[src/rtl/nsa_pkg.sv]
// Shared constants and FSM state type for the nibble-serial adder.
package nsa_pkg;

  localparam int unsigned NIB_W = 4;

  typedef enum logic [1:0] {
    IDLE = 2'd0,
    RUN  = 2'd1,
    DONE = 2'd2
  } nsa_state_e;

endpackage

[src/rtl/nsa_slice.sv]
// Combinational 4-bit add slice with carry-in and carry-out.
// Ports: a, b (NIB_W-bit addends), cin; sum (NIB_W-bit), cout.
module nsa_slice
  import nsa_pkg::*;
(
  input  logic [NIB_W-1:0] a,
  input  logic [NIB_W-1:0] b,
  input  logic             cin,
  output logic [NIB_W-1:0] sum,
  output logic             cout
);

  // 5-bit internal result {cout,sum}
  always_comb begin
    {cout, sum} = (NIB_W+1)'(a) + (NIB_W+1)'(b) + (NIB_W+1)'(cin);
  end

endmodule

[src/rtl/nibble_serial_add.sv]
// Multi-word adder: accepts A, B, cin on a valid/ready handshake, adds one
// nibble per clock through a single time-shared nsa_slice (LSB first), and
// returns sum/carry-out on a second valid/ready handshake.
// Ports: clk, rst (sync, active-high); in_valid/in_ready/in_a/in_b/in_cin;
//        out_valid/out_ready/out_sum/out_cout; busy (RUN or DONE);
//        out_ovf (signed overflow) only when NSA_OVF_EN is defined.
module nibble_serial_add
  import nsa_pkg::*;
#(
  parameter int unsigned WORDS = 4
) (
  input  logic                   clk,
  input  logic                   rst,
  input  logic                   in_valid,
  output logic                   in_ready,
  input  logic [NIB_W*WORDS-1:0] in_a,
  input  logic [NIB_W*WORDS-1:0] in_b,
  input  logic                   in_cin,
  output logic                   out_valid,
  input  logic                   out_ready,
  output logic [NIB_W*WORDS-1:0] out_sum,
  output logic                   out_cout,
  output logic                   busy
`ifdef NSA_OVF_EN
  ,
  output logic                   out_ovf
`endif
);

  localparam int unsigned OP_W  = NIB_W * WORDS;
  localparam int unsigned IDX_W = (WORDS > 1) ? $clog2(WORDS) : 1;

  nsa_state_e        state_q, state_d;
  logic [OP_W-1:0]   a_q, a_d, b_q, b_d, result_q, result_d;
  logic              carry_q, carry_d;
  logic [IDX_W-1:0]  idx_q, idx_d;
  logic              in_ready_q, in_ready_d;
  logic              out_valid_q, out_valid_d;
  logic              busy_q, busy_d;
  logic              ovf_q, ovf_d;

  logic [NIB_W-1:0]  slice_a, slice_b, slice_sum;
  logic              slice_cout;

  assign slice_a = a_q[NIB_W*idx_q +: NIB_W];
  assign slice_b = b_q[NIB_W*idx_q +: NIB_W];

  nsa_slice u_slice (
    .a    (slice_a),
    .b    (slice_b),
    .cin  (carry_q),
    .sum  (slice_sum),
    .cout (slice_cout)
  );

  // Next-state and datapath update
  always_comb begin
    state_d  = state_q;
    a_d      = a_q;
    b_d      = b_q;
    result_d = result_q;
    carry_d  = carry_q;
    idx_d    = idx_q;
    ovf_d    = ovf_q;
    case (state_q)
      IDLE: begin
        if (in_valid && in_ready_q) begin
          a_d      = in_a;
          b_d      = in_b;
          carry_d  = in_cin;
          idx_d    = '0;
          result_d = '0;
          ovf_d    = 1'b0;
          state_d  = RUN;
        end
      end
      RUN: begin
        result_d[NIB_W*idx_q +: NIB_W] = slice_sum;
        carry_d = slice_cout;
        if (idx_q == IDX_W'(WORDS-1)) begin
          // Signed overflow: like-signed operands producing a differently signed sum
          ovf_d   = (a_q[OP_W-1] == b_q[OP_W-1]) && (slice_sum[NIB_W-1] != a_q[OP_W-1]);
          state_d = DONE;
        end else begin
          idx_d = idx_q + IDX_W'(1);
        end
      end
      DONE: begin
        if (out_ready) begin
          result_d = '0;
          carry_d  = 1'b0;
          ovf_d    = 1'b0;
          idx_d    = '0;
          state_d  = IDLE;
        end
      end
      default: state_d = IDLE;
    endcase
    in_ready_d  = (state_d == IDLE);
    out_valid_d = (state_d == DONE);
    busy_d      = (state_d != IDLE);
  end

  always_ff @(posedge clk) begin
    if (rst) begin
      state_q     <= IDLE;
      a_q         <= '0;
      b_q         <= '0;
      result_q    <= '0;
      carry_q     <= 1'b0;
      idx_q       <= '0;
      ovf_q       <= 1'b0;
      in_ready_q  <= 1'b1;
      out_valid_q <= 1'b0;
      busy_q      <= 1'b0;
    end else begin
      state_q     <= state_d;
      a_q         <= a_d;
      b_q         <= b_d;
      result_q    <= result_d;
      carry_q     <= carry_d;
      idx_q       <= idx_d;
      ovf_q       <= ovf_d;
      in_ready_q  <= in_ready_d;
      out_valid_q <= out_valid_d;
      busy_q      <= busy_d;
    end
  end

  assign in_ready  = in_ready_q;
  assign out_valid = out_valid_q;
  assign busy      = busy_q;
  assign out_sum   = result_q;
  assign out_cout  = carry_q;

`ifdef NSA_OVF_EN
  assign out_ovf = ovf_q;
`else
  logic unused_ovf;
  assign unused_ovf = ovf_q;
`endif

endmodule

[config.mk]
export PLATFORM = ihp-sg13g2
export DESIGN_NAME = nibble_serial_add
export DESIGN_NICKNAME = d
export VERILOG_FILES = /design/src/rtl/nsa_pkg.sv /design/src/rtl/nsa_slice.sv /design/src/rtl/nibble_serial_add.sv
export SDC_FILE = /design/constraint.sdc
export NUM_CORES = 1
export LEC_CHECK = 0
export BUFFER_PORTS_ARGS = -buffer_cell sg13g2_buf_2
export CAP_MARGIN = 10
export CORE_MARGIN = 25
export CORE_UTILIZATION = 25
export CTS_CLUSTER_SIZE = 4
export DETAILED_ROUTE_END_ITERATION = 12
export GPL_ROUTABILITY_DRIVEN = 0
export HOLD_SLACK_MARGIN = 0.02
export SETUP_SLACK_MARGIN = 0.5
export SLEW_MARGIN = 5
export SYNTH_ARGS = -nofsm -noshare
export SYNTH_HDL_FRONTEND = slang
export SYNTH_SLANG_ARGS = --single-unit
[constraint.sdc]
create_clock -name clk -period 1.7 [get_ports clk]
set_clock_uncertainty 0.2 [all_clocks]
set_input_delay 0.17 -clock clk [delete_from_list [all_inputs] [get_ports clk]]
set_output_delay 0.17 -clock clk [all_outputs]
set_load 0.05 [all_outputs]
[ihp-sg13g2_excerpts/config.mk]
# Excerpt of ihp-sg13g2/config.mk
# The design's config.mk overrides what is set with ?=.
export DONT_USE_CELLS += \
sg13g2_lgcp_1 \
sg13g2_sighold \
sg13g2_slgcp_1 \
sg13g2_dfrbp_2
export IO_PLACER_V ?= Metal2
export IO_PLACER_H ?= Metal3
export CORE_MARGIN ?= 17.5
export PLACE_DENSITY ?= 0.65
export MIN_ROUTING_LAYER    ?= Metal2
export MAX_ROUTING_LAYER    ?= Metal5
[ihp-sg13g2_excerpts/tech.lef]
# Excerpt of ihp-sg13g2/lef/sg13g2_tech.lef
LAYER Metal2
  TYPE ROUTING ;
  DIRECTION VERTICAL ;
  PITCH 0.48 ;
  WIDTH 0.20 ;
END Metal2
LAYER Metal3
  TYPE ROUTING ;
  DIRECTION HORIZONTAL ;
  PITCH 0.42 ;
  WIDTH 0.20 ;
END Metal3
LAYER Metal4
  TYPE ROUTING ;
  DIRECTION VERTICAL ;
  PITCH 0.48 ;
  WIDTH 0.20 ;
END Metal4
LAYER Metal5
  TYPE ROUTING ;
  DIRECTION HORIZONTAL ;
  PITCH 0.42 ;
  WIDTH 0.20 ;
END Metal5
# Excerpt of ihp-sg13g2/lef/sg13g2_stdcell.lef
SITE CoreSite
  CLASS CORE ;
  SIZE 0.48 BY 3.78 ;
END CoreSite
[ihp-sg13g2_excerpts/setRC.tcl]
# Excerpt of ihp-sg13g2/setRC.tcl
# kohm/um and pF/um, for estimates until the routed wires are extracted.
set_layer_rc -layer Metal2 -resistance 2.53519E-03 -capacitance 1.69121E-04
set_layer_rc -layer Metal3 -resistance 1.54329E-03 -capacitance 1.82832E-04
set_layer_rc -layer Metal4 -resistance 6.31424E-04 -capacitance 1.66454E-04
set_layer_rc -layer Metal5 -resistance 6.84051E-04 -capacitance 8.57431E-05
set_wire_rc -signal -resistance 2.07259E-03 -capacitance 1.73072E-04
set_wire_rc -clock -resistance 2.48603E-03 -capacitance 1.44812E-04
[ihp-sg13g2_excerpts/cells.lib]
/* Parts of the Liberty data used for synthesis and timing (excerpt, values as in the source).
   Cells: for some kinds of gate, the type with the most total area after synthesis of the first
   run. It also covers part of the worst setup path after synthesis of the first run. Delay tables
   are given for some arcs of that path. The other tables are samples, cut to their first index
   points. Other cells, attributes and tables are omitted. */
/* ihp-sg13g2/lib/sg13g2_stdcell_typ_1p20V_25C.lib */
library (sg13g2_stdcell_typ_1p20V_25C) {
  delay_model : table_lookup;
  capacitive_load_unit (1,pf);
  leakage_power_unit : "1pW";
  time_unit : "1ns";
  voltage_unit : "1V";
  input_threshold_pct_fall : 50;
  input_threshold_pct_rise : 50;
  nom_temperature : 25;
  nom_voltage : 1.2;
  output_threshold_pct_fall : 50;
  output_threshold_pct_rise : 50;
  slew_lower_threshold_pct_fall : 20;
  slew_lower_threshold_pct_rise : 20;
  slew_upper_threshold_pct_fall : 80;
  slew_upper_threshold_pct_rise : 80;
  operating_conditions (sg13g2_stdcell_typ_1p20V_25C) {
    process : 1;
    temperature : 25;
    voltage : 1.2;
  }
  power_lut_template (POWER_7x7ds1) {
    variable_1 : input_transition_time;
    variable_2 : total_output_net_capacitance;
  }
  lu_table_template (TIMING_DELAY_7x7ds1) {
    variable_1 : input_net_transition;
    variable_2 : total_output_net_capacitance;
  }
  power_lut_template (passive_POWER_7x1ds1) {
    variable_1 : input_transition_time;
  }
  cell (sg13g2_a21oi_1) {
    area : 9.072;
    cell_leakage_power : 114.477;
    pin (Y) {
      direction : "output";
      function : "!((A1*A2)+B1)";
    }
    pin (A1) {
      direction : "input";
      capacitance : 0.00301392;
    }
    pin (A2) {
      direction : "input";
      capacitance : 0.00304949;
    }
    pin (B1) {
      direction : "input";
      capacitance : 0.00287829;
    }
  }
  cell (sg13g2_dfrbpq_1) {
    area : 48.9888;
    cell_leakage_power : 510.516;
    pin (Q) {
      direction : "output";
      function : "IQ";
      timing () {
        related_pin : "CLK";
        timing_sense : non_unate;
        timing_type : rising_edge;
        cell_rise (TIMING_DELAY_7x7ds1) {
          index_1 ("0.0186, 0.0966, 0.174, 0.3294, 0.6408, 1.263, 2.5074");
          index_2 ("0.001, 0.0234, 0.039, 0.0648, 0.108, 0.18, 0.3");
          values ( \
            "0.156312, 0.221556, 0.264872, 0.336742, 0.456284, 0.655461, 0.98727", \
            "0.193883, 0.259702, 0.303134, 0.374646, 0.494267, 0.693571, 1.02603", \
            "0.219552, 0.28525, 0.328671, 0.400172, 0.519756, 0.718981, 1.05283", \
            "0.258003, 0.323679, 0.367198, 0.438686, 0.558207, 0.75734, 1.0894", \
            "0.313349, 0.378983, 0.422406, 0.494019, 0.613563, 0.812697, 1.14462", \
            "0.389671, 0.455303, 0.498808, 0.570266, 0.689911, 0.889149, 1.22102", \
            "0.492522, 0.55849, 0.601935, 0.673454, 0.793027, 0.992345, 1.32417" \
          );
        }
      }
    }
    pin (CLK) {
      direction : "input";
      capacitance : 0.00276968;
      internal_power () {
        rise_power (passive_POWER_7x1ds1) {
          index_1 ("0.0186, 0.0966, 0.174");
          values ( \
            "0.0110468, 0.0106605, 0.0106869" \
          );
        }
      }
    }
    pin (D) {
      direction : "input";
      capacitance : 0.00141962;
    }
    pin (RESET_B) {
      direction : "input";
      capacitance : 0.00508666;
    }
    ff (IQ,IQN) {
      clear : "RESET_B'";
      clocked_on : "CLK";
      next_state : "D";
    }
  }
  cell (sg13g2_mux4_1) {
    area : 38.1024;
    cell_leakage_power : 464.975;
    pin (X) {
      direction : "output";
      function : "(A0*(!S0*!S1))+(A1*(S0*!S1))+(A2*(!S0*S1))+(A3*(S0*S1))";
    }
    pin (A0) {
      direction : "input";
      capacitance : 0.0027824;
    }
    pin (A1) {
      direction : "input";
      capacitance : 0.00275974;
    }
    pin (A2) {
      direction : "input";
      capacitance : 0.00278105;
    }
    pin (A3) {
      direction : "input";
      capacitance : 0.00284281;
    }
    pin (S0) {
      direction : "input";
      capacitance : 0.00824878;
    }
    pin (S1) {
      direction : "input";
      capacitance : 0.00501805;
    }
  }
  cell (sg13g2_nand2_1) {
    area : 7.2576;
    cell_leakage_power : 81.2456;
    pin (Y) {
      direction : "output";
      function : "!(A*B)";
      internal_power () {
        related_pin : "B";
        rise_power (POWER_7x7ds1) {
          index_1 ("0.0186, 0.0966");
          index_2 ("0.001, 0.0234, 0.039");
          values ( \
            "0.00191815, 0.00206323, 0.00203896", \
            "0.00176814, 0.00192937, 0.00193448" \
          );
        }
      }
    }
    pin (A) {
      direction : "input";
      capacitance : 0.00288593;
    }
    pin (B) {
      direction : "input";
      capacitance : 0.00297812;
    }
  }
  cell (sg13g2_nand3_1) {
    area : 9.072;
    pin (Y) {
      direction : "output";
      function : "!(A*B*C)";
      timing () {
        related_pin : "A";
        timing_sense : negative_unate;
        timing_type : combinational;
        cell_rise (TIMING_DELAY_7x7ds1) {
          index_1 ("0.0186, 0.0966, 0.174, 0.3294, 0.6408, 1.263, 2.5074");
          index_2 ("0.001, 0.0234, 0.039, 0.0648, 0.108, 0.18, 0.3");
          values ( \
            "0.0256186, 0.0893872, 0.132626, 0.204086, 0.323584, 0.523091, 0.854981", \
            "0.0492942, 0.132368, 0.176997, 0.248766, 0.368561, 0.568178, 0.900278", \
            "0.0610425, 0.166523, 0.216295, 0.290763, 0.410918, 0.610094, 0.942383", \
            "0.0764684, 0.219743, 0.282208, 0.3685, 0.496372, 0.6983, 1.03041", \
            "0.093772, 0.296743, 0.380926, 0.493789, 0.64748, 0.868578, 1.20932", \
            "0.109851, 0.394886, 0.516224, 0.669968, 0.874703, 1.14801, 1.53438", \
            "0.116703, 0.512206, 0.685813, 0.909425, 1.19502, 1.56868, 2.06045" \
          );
        }
      }
    }
    pin (A) {
      direction : "input";
      capacitance : 0.00287977;
    }
    pin (B) {
      direction : "input";
      capacitance : 0.00300949;
    }
    pin (C) {
      direction : "input";
      capacitance : 0.00297917;
    }
  }
}
# Yosys cells after proc, flatten, opt, wreduce, memory -nomap -nowiden
# Index checks and enable logic that the tools add are counted.
# word_totals
latchBits,0
output_inout_bits,20
inputBits,37
memories,0
register_bits,56
word_cells,47
ram_bits,0
romBits,0
# classes
n_addsub,4
magnitude_cmp,0
shifts,4
bitwise,0
n_reduce_logical,8
div_mod_pow,0
n_eq_ne,7
mul,0
mux,15
# ops
op,count
$pmux 16 s3,1
$neg 4->34,1
$shift 4x34->16 const A,1
$shiftx 4x34->16,1
$mux 16,2
$shiftx 16x5->4,2
$bwmux 16,1
$mux 2,6
$pmux 2 s3,2
$eq 2x2->1 const B,3
$ne 2x2->1 const B,3
$add 4x4->5,1
$add 5x1->5,1
$logic_not 2->1,2
$reduce_and 4->1,1
$pmux 1 s3,1
$reduce_and 3->1,1
$reduce_bool 3->1,1
$add 2x1->2 const B,1
$eq 2x1->1 const B,1
$mux 1,2
$reduce_and 2->1,1
$reduce_bool 2->1,1
$logic_and 1x1->1,1

# Longest topological paths before layout
# Gate-level depths: netlist of the first run.
# logic_depth
ltp_word,6
mapped_depth,8
ltp_nobuf,6

# By module
# From an unflattened synthesis of the first run, not the netlist that was laid out.
# unflattened
hier_cells,285
area_unflattened_um2,4998.6
# by_module_without_submodules
mod,area_per_inst_um2,cells_per_inst,seq_area_each_um2,n_inst
nibble_serial_add,4755.5,264,2694.4,1
nsa_slice,243.1,21,0.0,1

# Worst setup path after synthesis of the first run
# No wires, ideal clock.
# synth_timing
path_kind,flip-flop to flip-flop
from,register idx_q[0]
to,"register result_q[3], in the netlist out_sum[3]"
synth_period_minus_slack_ns,1.501
t_arrival_ns,1.181
path_slack_ns,0.199
path_buffers,2
stages_incl_launch_ff,8
required_time_ns,1.380
setup_ns,0.120
path_cell_list,dfrbpq_1 -> buf_16 -> mux4_1 -> o21ai_1 -> a221oi_1 -> buf_4 -> or4_1 -> nand3_1
# synth_via
elab_chain_cells,6
elab_cells_between_ends,9
cone_classes,3 x add/sub; 4 x shift; 2 x mux
# synth_rtl
element,line_no,source
start: declaration,nibble_serial_add.sv:36,"logic [IDX_W-1:0] idx_q, idx_d;"
start signal: assignment,nibble_serial_add.sv:122,idx_q <= idx_d;
"$shiftx 16x5->4, on equally long branches","nibble_serial_add.sv:45, nibble_serial_add.sv:46",
$add 4x4->5,nsa_slice.sv:15,"{cout, sum} = (NIB_W+1)'(a) + (NIB_W+1)'(b) + (NIB_W+1)'(cin);"
$add 5x1->5,nsa_slice.sv:15,
$shiftx 4x34->16,nibble_serial_add.sv:78,result_d[NIB_W*idx_q +: NIB_W] = slice_sum;
$bwmux 16 (*),nibble_serial_add.sv:78,
$pmux 16 s3 (*),nibble_serial_add.sv:65,case (state_q)
end signal: assignment,nibble_serial_add.sv:120,result_q <= result_d;
end: declaration,nibble_serial_add.sv:34,"logic [OP_W-1:0] a_q, a_d, b_q, b_d, result_q, result_d;"
# Every way passes the cells marked *; elsewhere a longest branch is shown, timed or not.
# A chain may end at the register's enable or synchronous reset.

# Worst setup path in the final report of the first run
# Ends and elaborated chain as after synthesis.

# Use of the excerpt's cells after synthesis of the first run
# synth_cell_usage
lib_cell,count,area_um2
dfrbpq_1,55,2694.4
nand2_1,89,645.9
a21oi_1,49,444.5
mux4_1,9,342.9
nand3_1,5,45.4
other types (22),102,997.8
total,309,5170.9

# Cell delays on the worst setup path before layout of the first run
# No wires, ideal clock.
# synth_launch
path_kind,flip-flop to flip-flop
launch_clock_arrival_ns,0.0000
# synth_arcs
lib_cell,arc,edge_in_out,in_slew_ns,fanout,load_cap_pF,cell_delay_ns,out_arrival_ns
dfrbpq_1,CLK->Q,rise->rise,0.0000,1,0.0173,0.1948,0.1948
buf_16,A->X,rise->rise,0.0798,8,0.0727,0.0999,0.2947
mux4_1,S0->X,rise->fall,0.0344,4,0.0148,0.2528,0.5476
o21ai_1,A1->Y,fall->rise,0.0747,5,0.0145,0.1838,0.7314
a221oi_1,B1->Y,rise->fall,0.1805,1,0.0036,0.1126,0.8440
buf_4,A->X,fall->fall,0.0888,7,0.0200,0.1094,0.9534
or4_1,B->X,fall->fall,0.0324,1,0.0028,0.1932,1.1466
nand3_1,A->Y,fall->rise,0.0419,1,0.0014,0.0340,1.1805
# synth_path_end
t_arrival_ns,1.1805
required_time_ns,1.3796
path_slack_ns,0.1990

==> insert_results.sql, run 1 <==
INSERT INTO impl_metrics (metric_group, metric, value, unit) VALUES
('detailed_routing', 'metal2Wirelength', '6160', 'µm'),
('floorplan', 'design.die.area', '37600', 'µm²'),
('timing', 'finalHoldViolCount', '0', ''),
('detailed_routing', 'metal3WireLength', '5260', 'µm'),
('floorplan', 'std_cell_rows', '37', ''),
('detailed_routing', 'drt_first_iter_violations', '176', ''),
('placed_design', 'hpwlAfterDp', '9180', 'µm'),
('timing', 'timing.setup.tns', '0', 'ns'),
('timing', 'fin_crit_sh', '95.5', '%'),
('timing', 'fmax', '0.616', 'GHz'),
('clock_tree', 'tritoncts.num_buffers', '9', ''),
('setup_path', 'critical_path.slowest_cell', 'sg13g2_mux4_1', ''),
('clock_tree', 'clkSinkCount', '55', ''),
('yosys', 'yosys.cell_types.count', '27', ''),
('timing', 'drv_fanout', '0', ''),
('run_status', 'run_status', 'completed', ''),
('clock_tree', 'clock_slew_at_the_register_clock_pins_of_the_worst_setup_and_hold_paths', '0.03', 'ns'),
('clock_tree', 'tritoncts_clock_tree', 'done', ''),
('clock_tree', 'clock_tree.htree_level_count', '3', ''),
('detailed_routing', 'drt-vias-per-instance', '5.11', ''),
('timing', 'slew_viol_final', '0', ''),
('floorplan', 'die_height', '194', 'µm'),
('yosys', 'ys_seq_area_share', '52.1', '%'),
('setup_path', 'worstPathCellList', 'mux4_1 > o21ai_1 > a221oi_1 > buf_2 > buf_1 > o21ai_1 > nand3_1', ''),
('yosys', 'synth_largest_type_area_fraction', '52.1', '%'),
('setup_path', 'critical_path_buf_inv_count', '2', ''),
('floorplan', 'start_util', '25.8', '%'),
('cells_and_area', 'fillCellCount', '1275', ''),
('floorplan', 'tapCellCount', '0', ''),
('power_and_ir_drop', 'vdd.ir_drop.worst', '4.37', 'mV'),
('global_routing', 'initial_antenna_violation_count', '0', ''),
('detailed_routing', 'wl_per_cell', '22.9', 'µm'),
('setup_path', 'startpoint_type', 'register', ''),
('power_and_ir_drop', 'power.static_leakage', '836', 'nW'),
('clock_tree', 'clockRootBuffer', 'sg13g2_buf_8', ''),
('timing', 'final.min_clock_period', '1.62', 'ns'),
('yosys', 'yosys.area.top_type', 'sg13g2_dfrbpq_1', ''),
('detailed_routing', 'route.metal4.wl', '215', 'µm'),
('global_routing', 'globalRouteOverflowTotal', '0', ''),
('yosys', 'synth_flop_cell', 'sg13g2_dfrbpq_1', ''),
('cells_and_area', 'finish.net_count', '540', ''),
('global_routing', 'grt_pass1_vias', '2802', ''),
('timing', 'max_slew.worst_pin.slew', '0.228', 'ns'),
('detailed_routing', 'wl', '11600', 'µm'),
('setup_path', 'timing.critical_path.arrival', '1.47', 'ns'),
('setup_path', 'worst_ep_required_time', '1.55', 'ns'),
('setup_path', 'setup.worst_path.class', 'reg2reg', ''),
('cells_and_area', 'synthToLayoutAreaGrowth', '41.1', '%'),
('worst_hold_path', 'holdCritPathClass', 'reg2reg', ''),
('setup_path', 'critical_path.endpoint_type', 'register', ''),
('cells_and_area', 'drive_gt1_share', '20.3', '%'),
('detailed_routing', 'vias', '2590', ''),
('clock_tree', 'worst_skew_pair.late_latency', '0.18', 'ns'),
('yosys', 'ys_seq_elements', '55', ''),
('cells_and_area', 'antenna_cells_inserted', '0', ''),
('global_routing', 'wire_length_of_the_first_global_routing_pass', '17900', 'µm'),
('yosys', 'synthTopCellsByArea', 'sg13g2_dfrbpq_1 (52%), sg13g2_nand2_1 (12%), sg13g2_a21oi_1 (8.6%)', ''),
('floorplan', 'number_of_primary_i_o_pins', '57', ''),
('yosys', 'postSynthAreaPerCell', '16.7', 'µm²'),
('clock_tree', 'cts_max_path_buffers', '2', ''),
('setup_path', 'critical_path.top_delay_family', 'compound AO/OA/AOI/OAI gates', ''),
('timing', 'slew-limit-headroom', '90.9', '%'),
('power_and_ir_drop', 'pwr_density_cell', '425', 'nW/µm²'),
('timing', 'fin_hold_ws', '0.0897', 'ns'),
('detailed_routing', 'drt_first_pass_iters', '4', ''),
('floorplan', 'core_area', '20000', 'µm²'),
('yosys', 'syn-instance-count', '309', ''),
('setup_path', 'path_common_cell', 'sg13g2_o21ai_1', ''),
('setup_path', 'critical_path.max_stage_delay', '0.31', 'ns'),
('floorplan', 'die_w', '194', 'µm'),
('global_routing', 'maximum_number_of_pins_on_one_net_before_global_route_repair', '9', ''),
('setup_path', 'critical_path_peak_fanout', '7', ''),
('timing', 'rsz0062_at_grt', 'yes', ''),
('detailed_routing', 'antenna_left', '0', ''),
('placed_design', 'buffers_on_ports', '56', ''),
('detailed_routing', 'detail_route.drc_violations', '0', ''),
('timing', 'finalSetupViolations', '0', ''),
('yosys', 'mappedNetlistArea', '5170', 'µm²'),
('run', 'cap_violations', '0', ''),
('yosys', 'synth.yosys.warnings', '1', ''),
('global_routing', 'grtUsageTotal', '4.24', '%');
-- synth_stat cells, types with 3 or more instances --
cell	number
sg13g2_a21oi_1	49
sg13g2_a221oi_1	3
sg13g2_a22oi_1	4
sg13g2_buf_1	14
sg13g2_dfrbpq_1	55
sg13g2_inv_1	10
sg13g2_mux4_1	9
sg13g2_nand2_1	89
sg13g2_nand2b_1	6
sg13g2_nand3_1	5
sg13g2_nor2_1	12
sg13g2_nor2b_1	6
sg13g2_o21ai_1	17
sg13g2_or4_1	5
sg13g2_xnor2_1	4
sg13g2_xor2_1	3
-- metrics by stage --
| step | setup slack, ns | util [%] | total power (W) | instances | cell area, µm² |
|---|---|---|---|---|---|
| 2_1_floorplan | 0.245 | - | 0.00215 | 363 | 5570 |
| 3_3_place_gp | 0.0670 | 30.6 | 0.00226 | 434 | 6130 |
| 3_5_place_dp | -0.00841 | 30.6 | 0.00227 | 434 | 6130 |
| 4_1_cts | 0.136 | 35.6 | 0.00308 | 497 | 7120 |
| 5_1_grt | -0.0237 | 36.5 | 0.00322 | 507 | 7300 |
| 6_report | 0.0768 | 36.5 | 0.00310 | 507 | 7300 |
-- cell families after synthesis --
| group | after synthesis | synth area share, % |
|---|---|---|
| AOI/OAI and AO/OA | 73 | 13.3 |
| xor gates and xnor gates | 7 | 1.96 |
| DFF | 55 | 52.1 |
| other | 1 | 0.140 |
| muxes | 9 | 6.63 |
| buffers and inverters | 29 | 4.81 |
| and+or+nand+nor | 135 | 21.1 |
-- worst register-to-register path, stage delays in order (launching register included) --
cell	delay, ns
sg13g2_dfrbpq_2	0.26
sg13g2_mux4_1	0.31
sg13g2_o21ai_1	0.20
sg13g2_a221oi_1	0.15
sg13g2_buf_2	0.13
sg13g2_buf_1	0.07
sg13g2_o21ai_1	0.09
sg13g2_nand3_1	0.08
-- flip-flops by register name (all words and copies together), names as in the netlist --
name and flops:
a_q 16, out_cout 1, in_ready 1, b_q 16, state_q 2, idx_q 2
busy 1, out_sum 16
-- cell type report --
cell class / instances / area, µm² / area share [%]
timing repair buffer: 148 / 1610 / 22.1
clock inverter: 1 / 5.44 / 0.0746
inverter: 10 / 54.4 / 0.746
clock buffer: 14 / 249 / 3.41
sequential: 55 / 2700 / 37.0
multi-input combinational: 224 / 2280 / 31.2
tie: 55 / 399 / 5.47
-- routing by layer --
| layer | share of wire, % | up-vias | global-route usage [%] |
|---|---|---|---|
| Metal3 | 45 | 33 | 6.92 |
| Metal1 | - | 1441 | - |
| Metal4 | 1.8 | 0 | 0.0600 |
| Metal2 | 53 | 1116 | 10.3 |
| Metal5 | 0 | - | 0 |
-- worst paths after layout --
kind | start | to | slack (ns) | cells after the start
worst max-delay path | idx_q[0]$_SDFFE_PP0P_ | out_sum[3]$_SDFFE_PP0P_ | 0.08 | 7
worst min-delay path | out_sum[14]$_SDFFE_PP0P_ | out_sum[14]$_SDFFE_PP0P_ | 0.09 | 2
worst max register to register | idx_q[0]$_SDFFE_PP0P_ | out_sum[3]$_SDFFE_PP0P_ | 0.08 | 7
worst min register to register | out_sum[14]$_SDFFE_PP0P_ | out_sum[14]$_SDFFE_PP0P_ | 0.09 | 2
-- where the power goes --
group	internal [W]	switching (W)
sequential	0.00184	0.0000335
combinational	0.000243	0.000240
clock	0.000425	0.000315
total	0.00251	0.000588
-- repair_timing --
| item | in CTS | in global routing |
|---|---|---|
| cloned | 0 | 0 |
| setup buffers | 13 | 10 |
| hold buffers | 35 | 0 |
| resized for setup | 20 | 25 |
| pin swaps | 15 | 12 |
| setup endpoints to repair | 53 | 54 |
| hold endpoints to repair | 35 | 0 |
-- layout by cell type, fill, tap and decap left out, drive strengths merged --
| cell type | n |
|---|---|
| or3 | 2 |
| inv | 11 |
| o21ai | 17 |
| dfrbpq | 55 |
| or4 | 5 |
| nand2 | 89 |
| nand3 | 5 |
| tiehi | 55 |
| xnor2 | 4 |
| a221oi | 3 |
| dlygate4sd3 | 35 |
| nand2b | 6 |
| a22oi | 4 |
| mux4 | 9 |
| and3 | 1 |
| nor2 | 12 |
| a21oi | 49 |
| buf | 127 |
| nor2b | 6 |
| nand3b | 2 |
| xor2 | 3 |
| nand4 | 2 |
| nor3 | 2 |
| or2 | 2 |
| and2 | 1 |
(Power assumes the default switching activity.)
==> run 2: changes to the inputs <==
--- a/config.mk
+++ b/config.mk
@@ -13,6 +13,7 @@
 export DETAILED_ROUTE_END_ITERATION = 12
 export GPL_ROUTABILITY_DRIVEN = 0
 export HOLD_SLACK_MARGIN = 0.02
+export RECOVER_POWER = 25
 export SETUP_SLACK_MARGIN = 0.5
 export SLEW_MARGIN = 5
 export SYNTH_ARGS = -nofsm -noshare
==> insert_results.sql, run 2 (synthesis gave the netlist of run 1 again) <==
INSERT INTO impl_metrics (metric_group, metric, value, unit) VALUES
('power_and_ir_drop', 'fraction_of_power_consumed_by_combinational_cells', '15.5', '%'),
('setup_path', 'worstPathCellList', 'mux4_1 > o21ai_1 > a221oi_1 > buf_2 > buf_1 > o21ai_1 > nand3_1', ''),
('global_routing', 'initial_antenna_violation_count', '0', ''),
('power_and_ir_drop', 'pwr_density_cell', '426', 'nW/µm²'),
('power_and_ir_drop', 'pwr-share-seq', '60.6', '%'),
('floorplan', 'number_of_primary_i_o_pins', '57', ''),
('detailed_routing', 'drt_first_iter_violations', '164', ''),
('global_routing', 'grt_pass1_vias', '2802', ''),
('floorplan', 'start_util', '25.8', '%'),
('floorplan', 'core_area', '20000', 'µm²'),
('cells_and_area', 'final_core_utilization', '36.3', '%'),
('timing', 'final.min_clock_period', '1.63', 'ns'),
('setup_path', 'critical_path_peak_fanout', '7', ''),
('setup_path', 'timing.critical_path.depth', '7', ''),
('clock_tree', 'cts_max_path_buffers', '2', ''),
('floorplan', 'design.die.area', '37600', 'µm²'),
('detailed_routing', 'antenna_left', '0', ''),
('placed_design', 'buffers_on_ports', '56', ''),
('floorplan', 'std_cell_rows', '37', ''),
('cells_and_area', 'final-instance-count-excl-fill', '507', ''),
('cells_and_area', 'synthToLayoutAreaGrowth', '40.5', '%'),
('clock_tree', 'tritoncts.num_buffers', '9', ''),
('timing', 'max_slew.worst_pin.slew', '0.241', 'ns'),
('timing', 'fmax', '0.614', 'GHz'),
('setup_path', 'timing.critical_path.arrival', '1.47', 'ns'),
('power_and_ir_drop', 'vdd.ir_drop.worst', '3.71', 'mV'),
('worst_hold_path', 'holdCritPathClass', 'reg2reg', ''),
('setup_path', 'worst_ep_required_time', '1.55', 'ns'),
('placed_design', 'hpwlAfterDp', '9180', 'µm'),
('setup_path', 'critical_path.top_delay_family', 'compound AO/OA/AOI/OAI gates', ''),
('global_routing', 'grtUsageTotal', '4.24', '%'),
('run_status', 'run_status', 'completed', ''),
('timing', 'rsz0062_at_grt', 'yes', ''),
('power_and_ir_drop', 'clk_pwr_share', '23.9', '%'),
('floorplan', 'tapCellCount', '0', ''),
('timing', 'slew-limit-headroom', '90.4', '%'),
('clock_tree', 'clock_slew_at_the_register_clock_pins_of_the_worst_setup_and_hold_paths', '0.03', 'ns'),
('timing', 'fin_crit_sh', '95.8', '%'),
('placed_design', 'placed_cells', '434', ''),
('setup_path', 'r2r.worst_path.cells', '7', ''),
('setup_path', 'critical_path.max_stage_delay', '0.31', 'ns'),
('cells_and_area', 'final_cell_mix', 'sg13g2_nand2_1 (85), sg13g2_buf_1 (60), sg13g2_tiehi (55)', ''),
('power_and_ir_drop', 'cell_internal_pwr', '0.00251', 'W'),
('setup_path', 'startpoint_type', 'register', ''),
('floorplan', 'die_height', '194', 'µm'),
('power_and_ir_drop', 'power_switching', '0.000586', 'W'),
('global_routing', 'maximum_number_of_pins_on_one_net_before_global_route_repair', '9', ''),
('detailed_routing', 'vias', '2604', ''),
('setup_path', 'critical_path.slowest_cell', 'sg13g2_mux4_1', ''),
('setup_path', 'critical_path_buf_inv_count', '2', ''),
('timing', 'fin_hold_ws', '0.0841', 'ns'),
('global_routing', 'wire_length_of_the_first_global_routing_pass', '17900', 'µm'),
('power_and_ir_drop', 'power.static_leakage', '835', 'nW'),
('timing', 'timing.setup.tns', '0', 'ns'),
('power_and_ir_drop', 'netSwitchingFraction', '18.9', '%'),
('cells_and_area', 'drive_gt1_share', '16.8', '%'),
('clock_tree', 'clkSinkCount', '55', ''),
('detailed_routing', 'detail_route.drc_violations', '0', ''),
('run', 'cap_violations', '0', ''),
('global_routing', 'globalRouteOverflowTotal', '0', ''),
('clock_tree', 'clockRootBuffer', 'sg13g2_buf_8', ''),
('clock_tree', 'tritoncts_clock_tree', 'done', ''),
('setup_path', 'path_common_cell', 'sg13g2_o21ai_1', ''),
('cells_and_area', 'antenna_cells_inserted', '0', ''),
('timing', 'slew_viol_final', '0', ''),
('worst_hold_path', 'whs_path_depth', '2', ''),
('setup_path', 'timing.reg2reg.setup_slack', '0.07', 'ns'),
('detailed_routing', 'drt_first_pass_iters', '4', ''),
('setup_path', 'setup.worst_path.class', 'reg2reg', ''),
('cells_and_area', 'finish.net_count', '540', ''),
('power_and_ir_drop', 'design_power_total', '0.00310', 'W'),
('floorplan', 'die_w', '194', 'µm'),
('clock_tree', 'worst_skew_pair.late_latency', '0.18', 'ns'),
('detailed_routing', 'drt-vias-per-instance', '5.14', ''),
('timing', 'finalSetupViolations', '0', ''),
('detailed_routing', 'wl_per_cell', '22.9', 'µm'),
('cells_and_area', 'layout.cells.most_common', 'sg13g2_nand2_1', ''),
('setup_path', 'critical_path.endpoint_type', 'register', ''),
('timing', 'finalHoldViolCount', '0', ''),
('clock_tree', 'clock_tree.htree_level_count', '3', ''),
('detailed_routing', 'wl', '11600', 'µm'),
('timing', 'drv_fanout', '0', '');
==> run 2: changes by cell type in the layout (fill, tap and decap cells not counted) <==
cell | previous run | this run
sg13g2_buf_1 | 42 | 60
sg13g2_buf_2 | 68 | 50
==> run 2: final cells by class <==
class,count,area (µm²)
clock buffers,14,249
clock inverters,1,5.44
fillers,1283,12700
inverters,10,54.4
multi-input cells,224,2280
flip-flops and latches,55,2700
tie cells,55,399
repair buffers,148,1580
==> run 2: timing repair <==
item                       CTS  global route
setup buffers               13            10
pin swaps                   15            12
hold endpoints to repair    35             0
resized for setup           20            25
setup endpoints to repair   53            54
hold buffers                35             0
==> run 2: final timing paths <==
kind | start | to
worst max-delay path | idx_q[0]$_SDFFE_PP0P_ | out_sum[3]$_SDFFE_PP0P_
worst min-delay path | out_sum[14]$_SDFFE_PP0P_ | out_sum[14]$_SDFFE_PP0P_
worst max register to register | idx_q[0]$_SDFFE_PP0P_ | out_sum[3]$_SDFFE_PP0P_
worst min register to register | out_sum[14]$_SDFFE_PP0P_ | out_sum[14]$_SDFFE_PP0P_
==> run 2: power by group through the flow <==
stage          logic [W]  registers [W]  clock network, W
6_report        0.000480        0.00188          0.000740
3_5_place_dp    0.000371        0.00189                 0
5_1_grt         0.000526        0.00188          0.000813
3_3_place_gp    0.000364        0.00189                 0
4_1_cts         0.000447        0.00188          0.000762
2_1_floorplan   0.000252        0.00190                 0
==> run 2: metal layers <==
layer / global-route usage, % / vias up / wire length (µm)
Metal1: - / 1441 / -
Metal5: 0 / - / 0
Metal4: 0.0600 / 0 / 235
Metal3: 6.92 / 35 / 5260
Metal2: 10.3 / 1128 / 6100
==> run 2: worst reg2reg max path, stage delays in order (launching register included) <==
cell and delay [ns]:
sg13g2_dfrbpq_2 0.26, sg13g2_mux4_1 0.31, sg13g2_o21ai_1 0.20, sg13g2_a221oi_1 0.15
sg13g2_buf_2 0.13, sg13g2_buf_1 0.07, sg13g2_o21ai_1 0.09, sg13g2_nand3_1 0.08
==> run 2: stage by stage <==
| step | area [µm²] | setup slack (ns) |
|---|---|---|
| after floorplan | 5570 | 0.245 |
| after global placement | 6130 | 0.0670 |
| final | 7260 | 0.0719 |
| after global routing | 7260 | -0.0237 |
| after detailed placement | 6130 | -0.00841 |
| after CTS | 7120 | 0.136 |
==> run 3: changes to the inputs <==
--- a/config.mk
+++ b/config.mk
@@ -5,10 +5,11 @@
 export SDC_FILE = /design/constraint.sdc
 export NUM_CORES = 1
 export LEC_CHECK = 0
+export ABC_AREA = 1
 export BUFFER_PORTS_ARGS = -buffer_cell sg13g2_buf_2
 export CAP_MARGIN = 10
 export CORE_MARGIN = 25
-export CORE_UTILIZATION = 25
+export CORE_UTILIZATION = 39
 export CTS_CLUSTER_SIZE = 4
 export DETAILED_ROUTE_END_ITERATION = 12
 export GPL_ROUTABILITY_DRIVEN = 0
==> insert_results.sql, run 3 <==
INSERT INTO impl_metrics (metric_group, metric, value, unit) VALUES
('timing', 'fmax', '0.614', 'GHz'),
('yosys', 'yosys.area.top_type', 'sg13g2_dfrbpq_1', ''),
('timing', 'slew_viol_final', '0', ''),
('power_and_ir_drop', 'vdd.ir_drop.worst', '12.0', 'mV'),
('setup_path', 'timing.critical_path.arrival', '1.54', 'ns'),
('floorplan', 'tapCellCount', '0', ''),
('cells_and_area', 'fillCellCount', '615', ''),
('setup_path', 'startpoint_type', 'register', ''),
('global_routing', 'wire_length_of_the_first_global_routing_pass', '16800', 'µm'),
('detailed_routing', 'drt_first_pass_iters', '4', ''),
('global_routing', 'globalRouteOverflowTotal', '0', ''),
('setup_path', 'critical_path_peak_fanout', '5', ''),
('timing', 'rsz0062_at_grt', 'yes', ''),
('cells_and_area', 'synthToLayoutAreaGrowth', '53.5', '%'),
('detailed_routing', 'metal2Wirelength', '6140', 'µm'),
('clock_tree', 'clock_tree.htree_level_count', '3', ''),
('run', 'cap_violations', '0', ''),
('global_routing', 'maximum_number_of_pins_on_one_net_before_global_route_repair', '9', ''),
('cells_and_area', 'multiInputGateArea', '1860', 'µm²'),
('clock_tree', 'cts_max_path_buffers', '2', ''),
('setup_path', 'worstPathCellList', 'inv_4 > nor2_2 > buf_1 > nand2_1 > o21ai_1 > a221oi_1 > xnor2_1 > buf_1 > xor2_1 > nand2_1 > a21oi_1', ''),
('worst_hold_path', 'whs_path_depth', '3', ''),
('clock_tree', 'tritoncts.num_buffers', '9', ''),
('floorplan', 'die_w', '162', 'µm'),
('floorplan', 'start_util', '40.0', '%'),
('floorplan', 'std_cell_rows', '29', ''),
('floorplan', 'design.die.area', '26200', 'µm²'),
('timing', 'finalSetupViolations', '0', ''),
('cells_and_area', 'antenna_cells_inserted', '0', ''),
('timing', 'final.min_clock_period', '1.63', 'ns'),
('setup_path', 'critical_path.max_stage_delay', '0.22', 'ns'),
('timing', 'max_slew.worst_pin.slew', '0.237', 'ns'),
('setup_path', 'r2r.worst_path.cells', '11', ''),
('yosys', 'synth_largest_type_area_fraction', '55.2', '%'),
('yosys', 'yosys.cell_types.count', '23', ''),
('setup_path', 'setup.worst_path.class', 'reg2reg', ''),
('clock_tree', 'clock_slew_at_the_register_clock_pins_of_the_worst_setup_and_hold_paths', '0.05', 'ns'),
('yosys', 'synthTopCellsByArea', 'sg13g2_dfrbpq_1 (55%), sg13g2_a21oi_1 (9.3%), sg13g2_o21ai_1 (8.4%)', ''),
('timing', 'drv_fanout', '0', ''),
('yosys', 'syn-instance-count', '318', ''),
('detailed_routing', 'detail_route.drc_violations', '0', ''),
('timing', 'slew-limit-headroom', '90.5', '%'),
('cells_and_area', 'layout.cells.most_common', 'sg13g2_tiehi', ''),
('yosys', 'ys_seq_elements', '55', ''),
('setup_path', 'critical_path.slowest_cell', 'sg13g2_dfrbpq_2', ''),
('detailed_routing', 'drt_first_iter_violations', '160', ''),
('global_routing', 'grtUsageTotal', '5.68', '%'),
('detailed_routing', 'antenna_left', '0', ''),
('clock_tree', 'clkSinkCount', '55', ''),
('global_routing', 'initial_antenna_violation_count', '0', ''),
('placed_design', 'hpwlAfterDp', '7960', 'µm'),
('yosys', 'mappedNetlistArea', '4880', 'µm²'),
('yosys', 'postSynthAreaPerCell', '15.3', 'µm²'),
('timing', 'fin_crit_sh', '95.9', '%'),
('power_and_ir_drop', 'pwr_density_cell', '414', 'nW/µm²'),
('floorplan', 'core_area', '12200', 'µm²'),
('yosys', 'ys_seq_area_share', '55.2', '%'),
('setup_path', 'worst_ep_required_time', '1.61', 'ns'),
('placed_design', 'placed_cells', '436', ''),
('detailed_routing', 'route.metal4.wl', '328', 'µm'),
('cells_and_area', 'final_cell_mix', 'sg13g2_tiehi (55), sg13g2_buf_1 (54), sg13g2_buf_2 (53)', ''),
('placed_design', 'buffers_on_ports', '56', ''),
('global_routing', 'grt_pass1_vias', '2642', ''),
('run_status', 'run_status', 'completed', ''),
('clock_tree', 'worst_skew_pair.late_latency', '0.23', 'ns'),
('cells_and_area', 'finish.net_count', '559', ''),
('cells_and_area', 'register_area', '2700', 'µm²'),
('yosys', 'synth_flop_cell', 'sg13g2_dfrbpq_1', ''),
('cells_and_area', 'stdcell_area', '7490', 'µm²'),
('cells_and_area', 'drive_gt1_share', '22.6', '%'),
('detailed_routing', 'vias', '2658', ''),
('detailed_routing', 'drt-vias-per-instance', '5.04', ''),
('yosys', 'yosysMostFrequentCell', 'sg13g2_dfrbpq_1', ''),
('floorplan', 'die_height', '162', 'µm'),
('yosys', 'synth.yosys.warnings', '1', ''),
('yosys', 'synth_top_cells_by_count', 'sg13g2_dfrbpq_1 (55), sg13g2_nand2_1 (52), sg13g2_a21oi_1 (50)', ''),
('floorplan', 'number_of_primary_i_o_pins', '57', ''),
('cells_and_area', 'final-instance-count-excl-fill', '527', ''),
('detailed_routing', 'wl', '11200', 'µm'),
('power_and_ir_drop', 'power.static_leakage', '354', 'nW'),
('clock_tree', 'clockRootBuffer', 'sg13g2_buf_4', ''),
('setup_path', 'critical_path.endpoint_type', 'register', ''),
('placed_design', 'post_dp_cell_area', '5840', 'µm²'),
('detailed_routing', 'metal3WireLength', '4690', 'µm'),
('clock_tree', 'tritoncts_clock_tree', 'done', ''),
('worst_hold_path', 'holdCritPathClass', 'in2reg', ''),
('power_and_ir_drop', 'design_power_total', '0.00310', 'W'),
('timing', 'fin_hold_ws', '0.0559', 'ns'),
('timing', 'finalHoldViolCount', '0', ''),
('detailed_routing', 'wl_per_cell', '21.2', 'µm');
run 3: worst max-delay path, delay by kind of cell, from the launching register on:
kind                      cells  cell delay [ns]
buffers and inverters         3             0.23
AOI/OAI and AO/OA             3             0.31
xor gates and xnor gates      2             0.36
and+or+nand+nor               3             0.17
DFF                           1             0.22
run 3: final timing paths:
kind / from / end / slack (ns)
max reg2reg: idx_q[0]$_SDFFE_PP0P_ / out_sum[2]$_SDFFE_PP0P_ / 0.07
min reg2reg: b_q[12]$_SDFFE_PP0P_ / b_q[12]$_SDFFE_PP0P_ / 0.10
min: rst / out_sum[9]$_SDFFE_PP0P_ / 0.06
max: idx_q[0]$_SDFFE_PP0P_ / out_sum[2]$_SDFFE_PP0P_ / 0.07
run 3: repair_timing:
action                     in CTS  in global routing
hold endpoints to repair       40                  0
setup buffers                  25                 16
pin swaps                      21                 22
hold buffers                   34                  0
setup endpoints to repair      49                 54
gates resized for setup        54                 29
gates cloned                    0                  0
run 3: area by class of cell:
class | instances | share of cell area [%]
clock buffer | 15 | 2.33
clock inverter | 1 | 0.0727
inverter | 49 | 3.83
multi-input combinational | 199 | 24.8
sequential | 55 | 36.1
tie | 55 | 5.33
timing repair buffer | 153 | 27.5
run 3: kinds of logic (layout without fill, tap and decap cells):
family,after synthesis,after routing,share of synthesized area [%]
AOI/OAI and AO/OA,102,102,19.4
xor gates and xnor gates,7,7,2.08
buffers and inverters,63,218,8.33
DFF,55,55,55.2
other,1,55,0.149
and+or+nand+nor,90,90,14.8
run 3: per-stage QoR:
step / util, % / worst slack (ns) / setup TNS [ns]
after floorplan: - / 0.231 / 0
after global placement: 47.8 / 0.0576 / 0
after detailed placement: 47.8 / 0.000797 / 0
after CTS: 58.9 / 0.114 / 0
after global routing: 61.3 / -0.0199 / -0.0252
final: 61.3 / 0.0704 / 0
run 3: report_power, final:
part | switching [W] | total [W] | internal (W)
sequential | 0.0000421 | 0.00191 | 0.00187
combinational | 0.000325 | 0.000667 | 0.000342
clock | 0.000283 | 0.000521 | 0.000237
total | 0.000651 | 0.00310 | 0.00245
run 3: routing by layer:
layer / vias to the layer above / global-route usage (%) / share of wire [%]
Metal1: 1436 / - / -
Metal2: 1154 / 14.3 / 55
Metal3: 68 / 8.96 / 42
Metal4: 0 / 0.0868 / 2.9
Metal5: - / 0 / 0
